==> config.mk <==
export PLATFORM = asap7
export DESIGN_NAME = dbus_arb_flat
export DESIGN_NICKNAME = d
export VERILOG_FILES = /design/src/rtl/dbus_arb_pkg.sv /design/src/rtl/dbus_arb_if.sv /design/src/rtl/dbus_arb_rr.sv /design/src/rtl/dbus_arb.sv /design/src/flat_wrapper.sv
export SDC_FILE = /design/constraint.sdc
export NUM_CORES = 1
export LEC_CHECK = 0
export ABC_CLOCK_PERIOD_IN_PS = 375
export BUFFER_PORTS_ARGS = -buffer_cell BUFx4_ASAP7_75t_R
export CORE_UTILIZATION = 34
export CORNER = BC
export CTS_CLUSTER_DIAMETER = 20
export DETAILED_ROUTE_END_ITERATION = 6
export PLACE_DENSITY = 0.95
export SLEW_MARGIN = 40
export SYNTH_ARGS = -nofsm -noshare
export SYNTH_HDL_FRONTEND = slang
export SYNTH_SLANG_ARGS = --single-unit
==> constraint.sdc <==
# times in ps, capacitances in fF
create_clock -name clk -period 375 [get_ports clk]
set_clock_uncertainty 20 [all_clocks]
set_input_delay 75 -clock clk [delete_from_list [all_inputs] [get_ports clk]]
set_output_delay 75 -clock clk [all_outputs]
set_load 0.5 [all_outputs]
==> src/rtl/dbus_arb_pkg.sv <==
// dbus_arb_pkg -- shared definitions for the two-master data-bus arbiter.
//   arb_state_t   : arbiter FSM encoding (who owned the previous cycle's grant)
//   MST_0 / MST_1 : master index encoding (0 = CPU, 1 = UART loader)
//   BURST_DEFAULT : default cap on consecutive grants to one master under contention
//   cnt_sat_inc   : saturating increment for the 8-bit consecutive-grant counter
package dbus_arb_pkg;

   typedef enum logic [1:0] {
      ST_IDLE = 2'd0,
      ST_OWN0 = 2'd1,
      ST_OWN1 = 2'd2
   } arb_state_t;

   localparam logic MST_0 = 1'b0;
   localparam logic MST_1 = 1'b1;

   localparam int BURST_DEFAULT = 8;

   function automatic logic [7:0] cnt_sat_inc(input logic [7:0] c);
      return (c == 8'hFF) ? c : c + 8'd1;
   endfunction

endpackage

==> src/rtl/dbus_arb_if.sv <==
// dbus_arb_if -- bundle of the two master request ports, their grant/read-return
// signals, the CPU stall output and the single data-memory port.
//   slave  modport : arbiter side (takes requests, drives grants and dmem_*)
//   master modport : requester/memory side (drives requests and dmem_rdata)
// Build option DBUS_ARB_LOCK_EN adds m0_lock / m1_lock.
interface dbus_arb_if #(
   parameter int ADDR_WIDTH = 32,
   parameter int DATA_WIDTH = 32
);
   localparam int STRB_WIDTH = DATA_WIDTH / 8;

   logic                  m0_req;
   logic                  m0_wr;
   logic [ADDR_WIDTH-1:0] m0_addr;
   logic [DATA_WIDTH-1:0] m0_wdata;
   logic [STRB_WIDTH-1:0] m0_wstrb;
   logic                  m0_gnt;
   logic                  m0_rvalid;
   logic [DATA_WIDTH-1:0] m0_rdata;
   logic                  m0_stall;

   logic                  m1_req;
   logic                  m1_wr;
   logic [ADDR_WIDTH-1:0] m1_addr;
   logic [DATA_WIDTH-1:0] m1_wdata;
   logic [STRB_WIDTH-1:0] m1_wstrb;
   logic                  m1_gnt;
   logic                  m1_rvalid;
   logic [DATA_WIDTH-1:0] m1_rdata;

`ifdef DBUS_ARB_LOCK_EN
   logic                  m0_lock;
   logic                  m1_lock;
`endif

   logic                  dmem_wr;
   logic [ADDR_WIDTH-1:0] dmem_waddr;
   logic [DATA_WIDTH-1:0] dmem_wdata;
   logic [STRB_WIDTH-1:0] dmem_wstrb;
   logic                  dmem_rd;
   logic [ADDR_WIDTH-1:0] dmem_raddr;
   logic [DATA_WIDTH-1:0] dmem_rdata;

   modport slave (
`ifdef DBUS_ARB_LOCK_EN
      input  m0_lock, m1_lock,
`endif
      input  m0_req, m0_wr, m0_addr, m0_wdata, m0_wstrb,
      input  m1_req, m1_wr, m1_addr, m1_wdata, m1_wstrb,
      output m0_gnt, m0_rvalid, m0_rdata, m0_stall,
      output m1_gnt, m1_rvalid, m1_rdata,
      output dmem_wr, dmem_waddr, dmem_wdata, dmem_wstrb, dmem_rd, dmem_raddr,
      input  dmem_rdata
   );

   modport master (
`ifdef DBUS_ARB_LOCK_EN
      output m0_lock, m1_lock,
`endif
      output m0_req, m0_wr, m0_addr, m0_wdata, m0_wstrb,
      output m1_req, m1_wr, m1_addr, m1_wdata, m1_wstrb,
      input  m0_gnt, m0_rvalid, m0_rdata, m0_stall,
      input  m1_gnt, m1_rvalid, m1_rdata,
      input  dmem_wr, dmem_waddr, dmem_wdata, dmem_wstrb, dmem_rd, dmem_raddr,
      output dmem_rdata
   );

endinterface

==> src/rtl/dbus_arb_rr.sv <==
// dbus_arb_rr -- combinational grant decision for the two-master arbiter.
// Ports:
//   req0/req1   : request from master 0 (CPU) / master 1 (UART loader)
//   state       : owner of the previous cycle's grant (IDLE if none)
//   count       : consecutive grants the current owner has received
//   last_gnt    : master granted most recently (survives IDLE cycles)
//   lock0/lock1 : owner burst-lock (tied low when the lock build option is off)
//   gnt0/gnt1   : one-hot (or zero) grant for this cycle
module dbus_arb_rr
   import dbus_arb_pkg::*;
#(
   parameter int BURST = BURST_DEFAULT
) (
   input  logic       req0,
   input  logic       req1,
   input  arb_state_t state,
   input  logic [7:0] count,
   input  logic       last_gnt,
   input  logic       lock0,
   input  logic       lock1,
   output logic       gnt0,
   output logic       gnt1
);

   localparam logic [7:0] BURST_CNT = 8'(BURST);

   // Winner under contention only; a sole requester always wins outright.
   // Only the owner's lock is consulted, so a non-owner cannot steal the bus.
   logic win;

   always_comb begin
      win = MST_0;
      case (state)
         ST_OWN0: win = (lock0 || (count < BURST_CNT)) ? MST_0 : MST_1;
         ST_OWN1: win = (lock1 || (count < BURST_CNT)) ? MST_1 : MST_0;
         default: win = ~last_gnt;
      endcase
      gnt0 = req0 & (~req1 | (win == MST_0));
      gnt1 = req1 & (~req0 | (win == MST_1));
   end

endmodule

==> src/rtl/dbus_arb.sv <==
// dbus_arb -- two-master data-bus arbiter in front of a single data memory.
// Master 0 is the CPU (stalled through m0_stall), master 1 the UART loader.
// At most one transfer is forwarded per cycle; grants and slave-port muxing
// are combinational, the read return is registered one cycle after the grant.
// Ports:
//   clk  : sole clock, rising edge
//   rst  : asynchronous active-high reset
//   bus  : dbus_arb_if.slave -- master request/grant/read-return, m0_stall, dmem_*
// Build option DBUS_ARB_LOCK_EN: owner may hold the bus past BURST via mx_lock.
//
// state   | meaning
// --------+-------------------------------------------------
// IDLE    | no grant was issued last cycle
// OWN0    | master 0 held last cycle's grant
// OWN1    | master 1 held last cycle's grant
module dbus_arb
   import dbus_arb_pkg::*;
#(
   parameter int ADDR_WIDTH = 32,
   parameter int DATA_WIDTH = 32,
   parameter int BURST      = BURST_DEFAULT
) (
   input  logic       clk,
   input  logic       rst,
   dbus_arb_if.slave  bus
);

   localparam int STRB_WIDTH = DATA_WIDTH / 8;

   arb_state_t            state;
   logic [7:0]            count;
   logic                  last_gnt;
   logic                  rd_vld;
   logic                  rd_owner;

   logic                  rr_gnt0;
   logic                  rr_gnt1;
   logic                  gnt0;
   logic                  gnt1;
   logic                  any_gnt;
   logic                  gnt_idx;
   logic                  lock0;
   logic                  lock1;

   logic                  sel_wr;
   logic [ADDR_WIDTH-1:0] sel_addr;
   logic [DATA_WIDTH-1:0] sel_wdata;
   logic [STRB_WIDTH-1:0] sel_wstrb;

`ifdef DBUS_ARB_LOCK_EN
   assign lock0 = bus.m0_lock;
   assign lock1 = bus.m1_lock;
`else
   assign lock0 = 1'b0;
   assign lock1 = 1'b0;
`endif

   dbus_arb_rr #(.BURST(BURST)) u_rr (
      .req0     (bus.m0_req),
      .req1     (bus.m1_req),
      .state    (state),
      .count    (count),
      .last_gnt (last_gnt),
      .lock0    (lock0),
      .lock1    (lock1),
      .gnt0     (rr_gnt0),
      .gnt1     (rr_gnt1)
   );

   // Grants are combinational, so they are masked directly while rst is high.
   assign gnt0    = rr_gnt0 & ~rst;
   assign gnt1    = rr_gnt1 & ~rst;
   assign any_gnt = gnt0 | gnt1;
   assign gnt_idx = gnt1 ? MST_1 : MST_0;

   always_comb begin
      sel_wr    = 1'b0;
      sel_addr  = '0;
      sel_wdata = '0;
      sel_wstrb = '0;
      if (gnt0) begin
         sel_wr    = bus.m0_wr;
         sel_addr  = bus.m0_addr;
         sel_wdata = bus.m0_wdata;
         sel_wstrb = bus.m0_wstrb;
      end else if (gnt1) begin
         sel_wr    = bus.m1_wr;
         sel_addr  = bus.m1_addr;
         sel_wdata = bus.m1_wdata;
         sel_wstrb = bus.m1_wstrb;
      end
   end

   assign bus.dmem_wr    = any_gnt & sel_wr;
   assign bus.dmem_rd    = any_gnt & ~sel_wr;
   assign bus.dmem_waddr = sel_addr;
   assign bus.dmem_raddr = sel_addr;
   assign bus.dmem_wdata = sel_wdata;
   assign bus.dmem_wstrb = sel_wstrb;

   assign bus.m0_gnt   = gnt0;
   assign bus.m1_gnt   = gnt1;
   assign bus.m0_stall = bus.m0_req & ~gnt0;

   assign bus.m0_rvalid = rd_vld & (rd_owner == MST_0);
   assign bus.m1_rvalid = rd_vld & (rd_owner == MST_1);
   assign bus.m0_rdata  = bus.m0_rvalid ? bus.dmem_rdata : '0;
   assign bus.m1_rdata  = bus.m1_rvalid ? bus.dmem_rdata : '0;

   // last_gnt resets to master 1 so the first contention after reset goes to the CPU.
   always_ff @(posedge clk or posedge rst) begin
      if (rst) begin
         state    <= ST_IDLE;
         count    <= 8'd0;
         last_gnt <= MST_1;
         rd_vld   <= 1'b0;
         rd_owner <= MST_0;
      end else begin
         rd_vld <= any_gnt & ~sel_wr;
         if (any_gnt & ~sel_wr) begin
            rd_owner <= gnt_idx;
         end

         if (!any_gnt) begin
            state <= ST_IDLE;
            count <= 8'd0;
         end else if ((state == ST_OWN0 && gnt0) || (state == ST_OWN1 && gnt1)) begin
            count <= cnt_sat_inc(count);
         end else begin
            state <= gnt1 ? ST_OWN1 : ST_OWN0;
            count <= 8'd1;
         end

         if (any_gnt) begin
            last_gnt <= gnt_idx;
         end
      end
   end

endmodule

==> src/flat_wrapper.sv <==
// flat-port wrapper written by rule: the top's interface ports become plain ports
module dbus_arb_flat import dbus_arb_pkg::*;
#(
   parameter int ADDR_WIDTH = 32,
   parameter int DATA_WIDTH = 32,
   parameter int BURST      = BURST_DEFAULT
)
  (clk, rst, bus_m0_req, bus_m0_wr, bus_m0_addr, bus_m0_wdata, bus_m0_wstrb, bus_m1_req, bus_m1_wr, bus_m1_addr, bus_m1_wdata, bus_m1_wstrb, bus_m0_gnt, bus_m0_rvalid, bus_m0_rdata, bus_m0_stall, bus_m1_gnt, bus_m1_rvalid, bus_m1_rdata, bus_dmem_wr, bus_dmem_waddr, bus_dmem_wdata, bus_dmem_wstrb, bus_dmem_rd, bus_dmem_raddr, bus_dmem_rdata);
  dbus_arb_if #(.ADDR_WIDTH(ADDR_WIDTH), .DATA_WIDTH(DATA_WIDTH)) bus_i ();
  input  logic clk;
  input  logic rst;
  input wire logic [$bits(bus_i.m0_req)-1:0] bus_m0_req;
  input wire logic [$bits(bus_i.m0_wr)-1:0] bus_m0_wr;
  input wire logic [$bits(bus_i.m0_addr)-1:0] bus_m0_addr;
  input wire logic [$bits(bus_i.m0_wdata)-1:0] bus_m0_wdata;
  input wire logic [$bits(bus_i.m0_wstrb)-1:0] bus_m0_wstrb;
  input wire logic [$bits(bus_i.m1_req)-1:0] bus_m1_req;
  input wire logic [$bits(bus_i.m1_wr)-1:0] bus_m1_wr;
  input wire logic [$bits(bus_i.m1_addr)-1:0] bus_m1_addr;
  input wire logic [$bits(bus_i.m1_wdata)-1:0] bus_m1_wdata;
  input wire logic [$bits(bus_i.m1_wstrb)-1:0] bus_m1_wstrb;
  output wire logic [$bits(bus_i.m0_gnt)-1:0] bus_m0_gnt;
  output wire logic [$bits(bus_i.m0_rvalid)-1:0] bus_m0_rvalid;
  output wire logic [$bits(bus_i.m0_rdata)-1:0] bus_m0_rdata;
  output wire logic [$bits(bus_i.m0_stall)-1:0] bus_m0_stall;
  output wire logic [$bits(bus_i.m1_gnt)-1:0] bus_m1_gnt;
  output wire logic [$bits(bus_i.m1_rvalid)-1:0] bus_m1_rvalid;
  output wire logic [$bits(bus_i.m1_rdata)-1:0] bus_m1_rdata;
  output wire logic [$bits(bus_i.dmem_wr)-1:0] bus_dmem_wr;
  output wire logic [$bits(bus_i.dmem_waddr)-1:0] bus_dmem_waddr;
  output wire logic [$bits(bus_i.dmem_wdata)-1:0] bus_dmem_wdata;
  output wire logic [$bits(bus_i.dmem_wstrb)-1:0] bus_dmem_wstrb;
  output wire logic [$bits(bus_i.dmem_rd)-1:0] bus_dmem_rd;
  output wire logic [$bits(bus_i.dmem_raddr)-1:0] bus_dmem_raddr;
  input wire logic [$bits(bus_i.dmem_rdata)-1:0] bus_dmem_rdata;
  assign bus_i.m0_req = bus_m0_req;
  assign bus_i.m0_wr = bus_m0_wr;
  assign bus_i.m0_addr = bus_m0_addr;
  assign bus_i.m0_wdata = bus_m0_wdata;
  assign bus_i.m0_wstrb = bus_m0_wstrb;
  assign bus_i.m1_req = bus_m1_req;
  assign bus_i.m1_wr = bus_m1_wr;
  assign bus_i.m1_addr = bus_m1_addr;
  assign bus_i.m1_wdata = bus_m1_wdata;
  assign bus_i.m1_wstrb = bus_m1_wstrb;
  assign bus_m0_gnt = bus_i.m0_gnt;
  assign bus_m0_rvalid = bus_i.m0_rvalid;
  assign bus_m0_rdata = bus_i.m0_rdata;
  assign bus_m0_stall = bus_i.m0_stall;
  assign bus_m1_gnt = bus_i.m1_gnt;
  assign bus_m1_rvalid = bus_i.m1_rvalid;
  assign bus_m1_rdata = bus_i.m1_rdata;
  assign bus_dmem_wr = bus_i.dmem_wr;
  assign bus_dmem_waddr = bus_i.dmem_waddr;
  assign bus_dmem_wdata = bus_i.dmem_wdata;
  assign bus_dmem_wstrb = bus_i.dmem_wstrb;
  assign bus_dmem_rd = bus_i.dmem_rd;
  assign bus_dmem_raddr = bus_i.dmem_raddr;
  assign bus_i.dmem_rdata = bus_dmem_rdata;
  dbus_arb #(.ADDR_WIDTH(ADDR_WIDTH), .DATA_WIDTH(DATA_WIDTH), .BURST(BURST)) u_core (.clk(clk), .rst(rst), .bus(bus_i));
endmodule
======== After elaboration in Yosys (flattened, before gate mapping) ========
Index checks and enable logic that the tools add are counted.
storage, ports and cells
  logic and storage cells ................. 55
  output and inout bits ................... 171
  bits in registers ....................... 13
cells by class
  equal/unequal tests ..................... 5
  add/subtract/negate cells ............... 1
  bitwise gates (word level) .............. 20
  reductions and logical operators ........ 3
  mux-type cells .......................... 20
  magnitude comparators ................... 1
operators with widths
  cell                                                                          count
  32-bit two-way mux                                                            6
  8-bit two-way mux                                                             3
  1-bit bitwise AND                                                             9
  8-bit by 1-bit adder with 8-bit output, second input constant                 1
  8-bit == test, second input constant                                          1
  8-bit by 4-bit less-than comparator with 1-bit output, second input constant  1
  4-bit two-way mux                                                             2
  1-bit inverter                                                                8
  2-bit two-way mux                                                             3
  1-bit two-way mux                                                             5
  3-bit != test, second input constant                                          1
  1-bit bitwise OR                                                              3
  2-bit by 1-bit == test with 1-bit output, second input constant               1
  2-bit == test, second input constant                                          1
  1-bit logical AND                                                             2
  2-bit != test, second input constant                                          1
  1-bit case mux with 2 select lines                                            1
  1-bit logical OR                                                              1

======== Depth between registers and ports, before layout ========
Gate-level depths: netlist of the first run.
  depth after elaboration ................. 11
  mapped depth ............................ 7
  mapped depth without buffers ............ 5

======== Modules after synthesis ========
From an unflattened synthesis of the first run, not the netlist that was laid out.
unflattened totals
  cells, all modules ...................... 286
  area total of the unflattened synthesis .. 30.210 sq um
modules (own cells, without submodules)
  module       times used  cells each  area an instance (sq um)
  dbus_arb     1           272         28.504
  dbus_arb_rr  1           14          1.706

======== Worst setup path before layout of the first run ========
Ideal clock, no wire load.
  path type ............................... input to output
  start ................................... input port rst
  end ..................................... output port bus_dmem_waddr[0]
  arrival time ............................ 227.6 ps
  cell stages on the path ................. 6
  path slack .............................. 52.4 ps
  cells stage by stage .................... INVx1 AND2x2 OA31x2 BUFx6f AO32x2 BUFx2
between the ends
  cells in the longest elaborated chain, start to end .. 4
  elaborated cells on any way between the ends .. 5
  those cells by class .................... mux: 2; bitwise: 3
ends and longest elaborated chain
  what                  line                            source
  start: declaration    flat_wrapper.sv:11              input logic rst;
  1-bit inverter *      dbus_arb.sv:71, dbus_arb.sv:72
  1-bit bitwise AND     dbus_arb.sv:72                  assign gnt1 = rr_gnt1 & ~rst;
  32-bit two-way mux    dbus_arb.sv:86                  end else if (gnt1) begin
  32-bit two-way mux *  dbus_arb.sv:81                  if (gnt0) begin
  end: declaration      flat_wrapper.sv:30              output wire logic [$bits(bus_i.dmem_waddr)-1:0] bus_dmem_waddr;
Every way passes the cells marked *; elsewhere a longest branch is shown, timed or not.

======== Worst setup path in the final report of the first run ========
  start ................................... register u_core.count[6]
  end ..................................... output port bus_dmem_waddr[1]
between the ends
  cells in the longest elaborated chain, start to end .. 8
  elaborated cells on any way between the ends .. 13
  those cells by class .................... order compare: 1; mux: 5; bitwise: 7
ends and longest elaborated chain
  what                                                            line                                  source
  start: declaration                                              dbus_arb.sv:31                        logic [7:0] count;
  start signal: assignment                                        dbus_arb.sv:128                       count <= cnt_sat_inc(count);
  8-bit by 4-bit less-than comparator with 1-bit output *         dbus_arb_rr.sv:34, dbus_arb_rr.sv:35
  1-bit two-way mux (on tied branches)                            dbus_arb_rr.sv:35, dbus_arb_rr.sv:34
  1-bit case mux with 2 select lines *                            dbus_arb_rr.sv:33                     case (state)
  1-bit bitwise OR / 1-bit inverter (equally long branches)       dbus_arb_rr.sv:39, dbus_arb_rr.sv:38
  1-bit bitwise AND / 1-bit bitwise OR (equally long branches)    dbus_arb_rr.sv:39, dbus_arb_rr.sv:38
  1-bit bitwise AND (on tied branches)                            dbus_arb.sv:72, dbus_arb_rr.sv:38
  32-bit two-way mux / 1-bit bitwise AND (equally long branches)  dbus_arb.sv:86, dbus_arb.sv:71
  32-bit two-way mux *                                            dbus_arb.sv:81
Marks and branches as above.

==> results of run 1 <==
==> cell families (layout without fill, tap and decap cells) <==
| family | Yosys count | after routing | share of synthesized area (%) |
|---|---|---|---|
| buf+inv | 74 | 368 | 18.3 |
| flops | 13 | 13 | 15.7 |
| other cells | 1 | 13 | 0.139 |
| xor+xnor | 1 | 1 | 0.511 |
| compound gates | 87 | 87 | 36.4 |
| simple gates | 99 | 99 | 29.0 |
==> placed cells by master (no fill, tap or decap), types with 7 or more instances in the layout <==
cell and n:
INVx1 10, BUFx4 344, NOR2x1 7, DFFASRHQNx1 13, AND3x1 35, TIEHIx1 13, AND2x2 40, BUFx3 9
AO32x2 66
==> path summary, 6_finish.rpt <==
path                            slack (ps)             from                end
worst max-delay path                   -22  u_core.count[6]  bus_dmem_waddr[1]
max in group asynchronous              257              rst    u_core.state[0]
min in group clk                        36  u_core.count[4]    u_core.count[4]
worst max register to register         129  u_core.count[6]    u_core.rd_owner
worst min register to register          36  u_core.count[4]    u_core.count[4]
worst min-delay path                    36              rst      u_core.rd_vld
==> stage by stage <==
stage	setup WS (ps)	util [%]	total power, µW	TNS, ps
after global routing	5.41	72.0	345	0
final	-22.0	72.0	334	-1230
after CTS	4.03	71.7	334	0
after floorplan	52.4	-	154	0
after global placement	35.7	71.3	300	0
after detailed placement	32.6	71.3	303	0
==> final cells by class <==
class	count	area, µm²	share of cell area (%)
Sequential cell	13	4.93	7.58
Timing Repair Buffer	354	36.1	55.5
Clock buffer	4	0.292	0.448
Tie cell	13	0.569	0.874
Tap cell	70	2.04	3.14
Multi-Input combinational cell	187	20.7	31.8
Inverter	10	0.437	0.672
==> report_power, final <==
group	internal, µW	switching, µW
combinational	178	84.4
sequential	36.9	3.17
clock	14.2	17.2
total	229	105
==> flip-flops by register name, summed over array words and instances, names as in the netlist <==
| signal | flops |
|---|---|
| u_core.last_gnt | 1 |
| u_core.count | 8 |
| u_core.state | 2 |
| u_core.rd_owner | 1 |
| u_core.rd_vld | 1 |
==> layer usage <==
metal  routed length [µm]  up-vias  GRT usage (%)  part of all wire, %
M4                    312      189           10.6                   19
M3                    713      529           26.5                   43
M5                    171        2           7.28                   10
M7                      0        -              0                    0
M2                    466     2190           24.8                   28
M6                      2        0              0                 0.12
M1                      -     1633              -                    -
==> timing repair <==
item / 4_1_cts / 5_1_grt
setup buffers: 0 / 3
hold buffers: 0 / 0
gates resized for setup: 0 / 1
setup endpoints to repair: 0 / 93
==> qor.yml, run 1 <==
dp_cells: 644
yosys.area.top_type: "AO32x2"
cts_made_buffers: 3
cp_max_fo: 72
synth-seq-cells: 13
synth_area_um2: 31.4
dr.pass1.iters: 4
slowest_delay_ps: 55
synth_cell_types: 29
setup_viol: 78
layout-drive-gt1-share_pct: 82.6
drv_cap: 0
die_x_um: 11.6
ys.flop_type: "DFFASRHQNx1"
cp.depth: 7
crit_family: "simple AND/OR/NAND/NOR gates"
path_cells: "AND5x2, OR3x2, NAND2x2, OA31x2, BUFx10, AO32x2, BUFx4"
setup_slack_ps: -22.0
cts_tree: "done"
end_kind: "output pin"
insertion_delay_ps: 31
core_um2: 90.3
synth_cells: 275
tightest_slew_ps: 161
clk_pin_slew_worst_paths_ps: 18
path_buf_inv: 2
core.rowCount: 35
root_buffer: "BUFx2"
critPathArrivalTime_ps: 302
final_cells: 651
fillers: 456
ys_async_sr_fraction_pct: 100
port_buffers: 344
yosys-top-cells-area: "AO32x2, DFFASRHQNx1, BUFx2"
gr-total-overflow: 0
wirelength_um: 1670
detail_route.iter0.violations: 117
cts_sinks: 13
synth_most_common_cell: "AO32x2"
status: "finished with violations"
max_freq_mhz: 2520
layout_min_cycle_time_ps: 397
postLayoutCellArea_um2: 65.1
cts_max_level: 1
crit_required_ps: 280
place_area_um2: 64.4
die_h_um: 11.6
grt_usage_pct: 14.0
hpwlAfterDp_um: 1450
grt_pass1_wl_um: 2400
ir_drop_uv: 1580
synth_commonest_cells: "AO32x2, BUFx2, AND2x2"
via_count: 4543
start_kind: "flip-flop"
power_density_nw_per_um2: 5130
leakage_uw: 0.0442
die_area_um2: 135
yosysWarningCount: 1
routabilityCongestion: 0.624
drt-wirelength-per-cell_um: 2.56
fin_hold_ws_ps: 35.9
rsz0062_at_grt: "no"
fin_crit_sh_pct: 106
critical_path_class: "flip-flop to output pin"
report.final.slew_viol_count: 0
n_antenna_cell: 0
reg2reg_depth: 6
vias_per_cell: 6.98
ys_seq_area_share_pct: 15.7
start_util_pct: 34.8
nets: 756
area_growth_pct: 107
clockBufferDepth: 2
syn_area_per_cell_um2: 0.114
min_path_type: "input port to asynchronous set/reset pin"
violations: "negative setup slack"
grt_pass1_vias: 4424
drc: 0
grt_max_degree: 73
yosysTopAreaCellShare_pct: 27.6
hold_violations: 0
cp_slowest_cell: "DFFASRHQNx1"
max_slew_margin_pct: 49.8
ios: 345
postRouteAntennaNets: 0
No activity file was read; power rests on OpenSTA's default activity.
==> run 2, diff against run 1 <==
--- a/config.mk
+++ b/config.mk
@@ -5,14 +5,17 @@
 export SDC_FILE = /design/constraint.sdc
 export NUM_CORES = 1
 export LEC_CHECK = 0
-export ABC_CLOCK_PERIOD_IN_PS = 375
+export ABC_CLOCK_PERIOD_IN_PS = 480
 export BUFFER_PORTS_ARGS = -buffer_cell BUFx4_ASAP7_75t_R
-export CORE_UTILIZATION = 34
+export CORE_AREA = 1 1 11 11.2
 export CORNER = BC
 export CTS_CLUSTER_DIAMETER = 20
 export DETAILED_ROUTE_END_ITERATION = 6
-export PLACE_DENSITY = 0.95
+export DIE_AREA = 0 0 12 12.2
+export PLACE_DENSITY = 0.9
 export SLEW_MARGIN = 40
 export SYNTH_ARGS = -nofsm -noshare
 export SYNTH_HDL_FRONTEND = slang
+export SYNTH_HIERARCHICAL = 1
+export SYNTH_MINIMUM_KEEP_SIZE = 0
 export SYNTH_SLANG_ARGS = --single-unit
==> constraint.sdc (replaced) <==
# times in ps, capacitances in fF
create_clock -name clk -period 480 [get_ports clk]
set_clock_uncertainty 20 [all_clocks]
set_input_delay 96 -clock clk [delete_from_list [all_inputs] [get_ports clk]]
set_output_delay 96 -clock clk [all_outputs]
set_load 0.5 [all_outputs]
==> run 2 against run 1 <==
Net effect:
- the flow now finishes without violations
- count of clock-buffer cells in the layout stayed put
- cell count is 1.7% higher
- sequential cell count is the same
- setup slack better by 30 ps
- sequential share of layout area up 0.11 points
- first-iteration DRC count is 21% lower
- combinational power decreased by 13%
- cell area is 1.5% lower
- core utilization down 7.4 points
- die area increased by 8.6%
- largest cell class unchanged
- highest routed layer is now M5
==> qor.yml, run 2 <==
layout_min_cycle_time_ps: 472
drv_cap: 0
wirelength_um: 1660
cts_resized: 0
end_kind: "output pin"
leakage_uw: 0.0430
cp_max_fo: 71
grt_usage_pct: 12.8
power_density_nw_per_um2: 4470
drt-wirelength-per-cell_um: 2.50
die_area_um2: 146
ir_drop_uv: 1770
yosysWarningCount: 34
hold_violations: 0
grt_max_degree: 72
clk_pin_slew_worst_paths_ps: 17
largest_reg_flops: 8
clockBufferDepth: 2
critPathArrivalTime_ps: 356
hpwlAfterDp_um: 1450
cts_max_level: 1
yosys.area.top_type: "AO32x1"
tns_ps: 0
synth_area_um2: 30.2
min_path_type: "flip-flop to flip-flop"
grt_pass1_wl_um: 2410
n_antenna_cell: 0
yosys-top-cells-area: "AO32x1, DFFASRHQNx1, BUFx2"
postRouteAntennaNets: 0
routabilityCongestion: 0.667
nets: 763
port_buffers: 344
die_x_um: 12
cts_sinks: 13
area_growth_pct: 112
cts_setup_buffers: 0
final_common_cell: "BUFx4"
cts_made_buffers: 3
start_util_pct: 30.4
status: "finished, final reports clean"
wl_m3_um: 693
core_um2: 99.3
syn_area_per_cell_um2: 0.106
fin_crit_sh_pct: 98.4
max_slew_margin_pct: 49.8
top_regs: "u_core/count (8), u_core/state (2)"
top_register: "u_core/count"
ys_seq_area_share_pct: 16.3
gr-total-overflow: 0
ys_async_sr_fraction_pct: 100
die_h_um: 12.2
start_kind: "flip-flop"
root_buffer: "BUFx2"
rsz0062_at_grt: "no"
grt_pass1_vias: 4323
synth-seq-cells: 13
critical_path_class: "flip-flop to output pin"
final_cell_mix: "BUFx4, AO32x1, AND2x2"
synth_most_common_cell: "AO32x1"
cts_tree: "done"
core.rowCount: 37
dr.pass1.iters: 4
ctsHoldBuffers: 0
via_count: 4446
drc: 0
report.final.slew_viol_count: 0
ys.flop_type: "DFFASRHQNx1"
synth_cells: 286
yosysTopAreaCellShare_pct: 27.0
tightest_slew_ps: 161
max_freq_mhz: 2120
detail_route.iter0.violations: 92
wl_m2_um: 517
setup_viol: 0
crit_required_ps: 364
synth_commonest_cells: "AO32x1, BUFx2, AND2x2"
m4_length_um: 324
ios: 345
vias_per_cell: 6.72
synth_cell_types: 31
insertion_delay_ps: 30
layout-drive-gt1-share_pct: 68.4
finalPower_uw: 286
top_layer_used: "M5"
run 2: changes by cell type after synthesis, moves of 4 or more:
cell     delta
INVx1       +9
AND2x2      -4
AO32x1     +67
NAND2x1     +5
BUFx2       +5
AO32x2     -66
BUFx6f      -5
run 2: power by group:
group,switching (µW),internal (µW)
sequential,2.33,31.0
combinational,84.4,145
clock,13.0,11.1
run 2: final timing paths:
kind,from,to,slack [ps],depth (start not counted)
max in group asynchronous,rst,u_core/last_gnt,360,2
setup reg to reg,u_core/count[6],u_core/count[3],177,7
min in group asynchronous,rst,u_core/count[5],54,2
setup / recovery,u_core/count[6],bus_dmem_waddr[4],8,8
hold / removal,u_core/last_gnt,u_core/last_gnt,36,2
hold reg to reg,u_core/last_gnt,u_core/last_gnt,36,2
run 2: area by class of cell:
class	count	area (µm²)
clock buffer	4	0.292
fill	526	35.2
inverter	21	1.01
multi-input combinational	185	19.4
sequential	13	4.93
tap	74	2.16
tie	15	0.656
timing repair buffer	350	35.7
run 2: critical path: stages (launching register included):
cell and delay (ps):
DFFASRHQNx1 51, INVx1 15, OR5x1 47, AO211x2 20, AO32x1 32, NAND2x1 37, INVx5 31, AO32x1 44
BUFx4 21
run 2: cells by family (layout without fill, tap and decap cells):
group,count (synthesis),count (layout),synth area share [%]
xor+xnor,2,2,1.11
buf+inv,86,375,19.3
other cells,2,15,0.290
simple gates,93,93,27.7
compound gates,90,90,35.4
flops,13,13,16.3
run 2: layer usage:
| metal | global-route usage [%] | vias to the layer above |
|---|---|---|
| M4 | 11.4 | 140 |
| M7 | 0 | - |
| M5 | 5.45 | 0 |
| M3 | 23.1 | 505 |
| M2 | 23.8 | 2157 |
| M6 | 0 | 0 |
| M1 | - | 1644 |
run 2: per-stage QoR:
step	setup slack, ps	hold slack [ps]	instance area, µm²	util (%)	cells
after CTS	11.3	36.3	64.1	64.6	662
after detailed placement	49.2	35.8	63.8	64.3	658
after global placement	52.7	33.6	63.8	64.3	658
after floorplan	103	30.3	30.8	-	299
final	7.87	35.9	64.1	64.6	662
after global routing	0.810	39.3	64.1	64.6	662
==> run 3, diff against run 2 <==
--- a/config.mk
+++ b/config.mk
@@ -13,6 +13,7 @@
 export DETAILED_ROUTE_END_ITERATION = 6
 export DIE_AREA = 0 0 12 12.2
 export PLACE_DENSITY = 0.9
+export RECOVER_POWER = 50
 export SLEW_MARGIN = 40
 export SYNTH_ARGS = -nofsm -noshare
 export SYNTH_HDL_FRONTEND = slang
==> run 3 against run 2 <==
Net effect:
- count of clock-buffer cells in the layout did not move
- global-route usage did not move
- first-iteration DRC count did not move
- routed wire length barely moved
- core utilization barely moved
- cell count did not move
- combinational power barely moved
- sequential power barely moved
- critical path type unchanged
- critical endpoint unchanged
- largest cell class unchanged
- highest routed layer unchanged
==> qor.yml, run 3 (synthesis gave the netlist of run 2 again) <==
status: "finished, final reports clean"
routabilityCongestion: 0.667
wl_m2_um: 515
grt_max_degree: 72
die_area_um2: 146
core.rowCount: 37
grt_usage_pct: 12.8
via_count: 4448
drv_cap: 0
gr-total-overflow: 0
wirelength_um: 1660
postRouteAntennaNets: 0
largest_reg_flops: 8
critPathArrivalTime_ps: 358
grt_pass1_wl_um: 2410
min_to: "u_core/last_gnt"
layout_min_cycle_time_ps: 474
dr.pass1.iters: 4
postLayoutCellArea_um2: 64.1
drt-wirelength-per-cell_um: 2.50
m4_length_um: 324
clockBufferDepth: 2
report.final.slew_viol_count: 0
cts_made_buffers: 3
ir_drop_uv: 1770
die_x_um: 12
hold_path.startpoint: "u_core/last_gnt"
crit_required_ps: 364
leakage_uw: 0.0430
wl_m3_um: 694
tightest_slew_ps: 161
setup_viol: 0
power_density_nw_per_um2: 4470
r2r_slack_ps: 177
postLayoutCoreUtil_pct: 64.6
critical_path_class: "flip-flop to output pin"
insertion_delay_ps: 30
cp_max_fo: 71
area_growth_pct: 112
r2r_end: "u_core/count[3]"
drc: 0
place_area_um2: 63.8
max_slew_margin_pct: 49.8
root_buffer: "BUFx2"
die_h_um: 12.2
start_util_pct: 30.4
top_regs: "u_core/count (8), u_core/state (2)"
hold_path_depth: 2
clk_pin_slew_worst_paths_ps: 17
cts_tree: "done"
reg2reg_depth: 7
port_buffers: 344
min_path_type: "flip-flop to flip-flop"
fillers: 525
top_register: "u_core/count"
fin_crit_sh_pct: 98.7
grt_pass1_vias: 4323
ios: 345
tns_ps: 0
core_um2: 99.3
nets: 763
n_antenna_cell: 0
cts_sinks: 13
rr_startpoint: "u_core/count[6]"
cts_setup_buffers: 0
end_kind: "output pin"
vias_per_cell: 6.72
hpwlAfterDp_um: 1450
rsz0062_at_grt: "no"
start_kind: "flip-flop"
finalPower_uw: 286
hold_violations: 0
cts_max_level: 1
detail_route.iter0.violations: 92
final_common_cell: "BUFx4"
layout-drive-gt1-share_pct: 68.4
final_cell_mix: "BUFx4, AO32x1, AND2x2"
fin_hold_ws_ps: 35.9
max_freq_mhz: 2110
run 3: repair_timing:
| action | CTS | global route |
|---|---|---|
| hold buffers | 0 | 0 |
| endpoints found under the setup margin | 0 | 70 |
| gates resized for setup | 0 | 2 |
run 3: layout make-up:
cell class | count | area, µm² | share of cell area [%]
Inverter | 21 | 1.01 | 1.57
Tap cell | 74 | 2.16 | 3.37
Timing Repair Buffer | 350 | 35.7 | 55.7
Sequential cell | 13 | 4.93 | 7.69
Clock buffer | 4 | 0.292 | 0.455
Tie cell | 15 | 0.656 | 1.02
Multi-Input combinational cell | 185 | 19.4 | 30.2
run 3: power breakdown:
| group | internal, µW | total (µW) | leakage, µW | switching (µW) |
|---|---|---|---|---|
| combinational | 145 | 229 | 0.0415 | 84.4 |
| sequential | 31.0 | 33.3 | 0.00137 | 2.33 |
| clock | 11.1 | 24.0 | 0.000174 | 13.0 |
| total | 187 | 286 | 0.0430 | 99.7 |
run 3: how the worst max path moves through the flow:
stage	endpoint	from	slack, ps
2_1_floorplan	bus_dmem_waddr[31]	u_core/count[6]	103
3_3_place_gp	bus_dmem_waddr[4]	u_core/count[6]	53
3_5_place_dp	bus_dmem_raddr[2]	u_core/count[6]	49
4_1_cts	bus_dmem_raddr[2]	u_core/count[6]	11
5_1_grt	bus_dmem_waddr[4]	u_core/count[6]	0.8
6_report	bus_dmem_waddr[4]	u_core/count[6]	6
run 3: metrics by stage:
step                      setup WS (ps)  cells
after detailed placement           49.2    658
after global placement             52.7    658
final                              6.09    662
after global routing              0.810    662
after floorplan                     103    299
after CTS                          11.3    662
run 3: routing by layer:
layer | vias up | GRT usage [%] | part of all wire (%)
M7 | - | 0 | 0
M6 | 0 | 0 | 0
M5 | 0 | 5.45 | 7.3
M4 | 140 | 11.4 | 20
M3 | 505 | 23.1 | 42
M2 | 2159 | 23.8 | 31
M1 | 1644 | - | -
run 3: critical path: stages (launching register included):
cell	delay (ps)
DFFASRHQNx1	51
INVx1	15
OR5x1	47
AO211x2	20
AO32x1	32
NAND2x1	37
INVx5	30
AO32x1	45
BUFx4	21
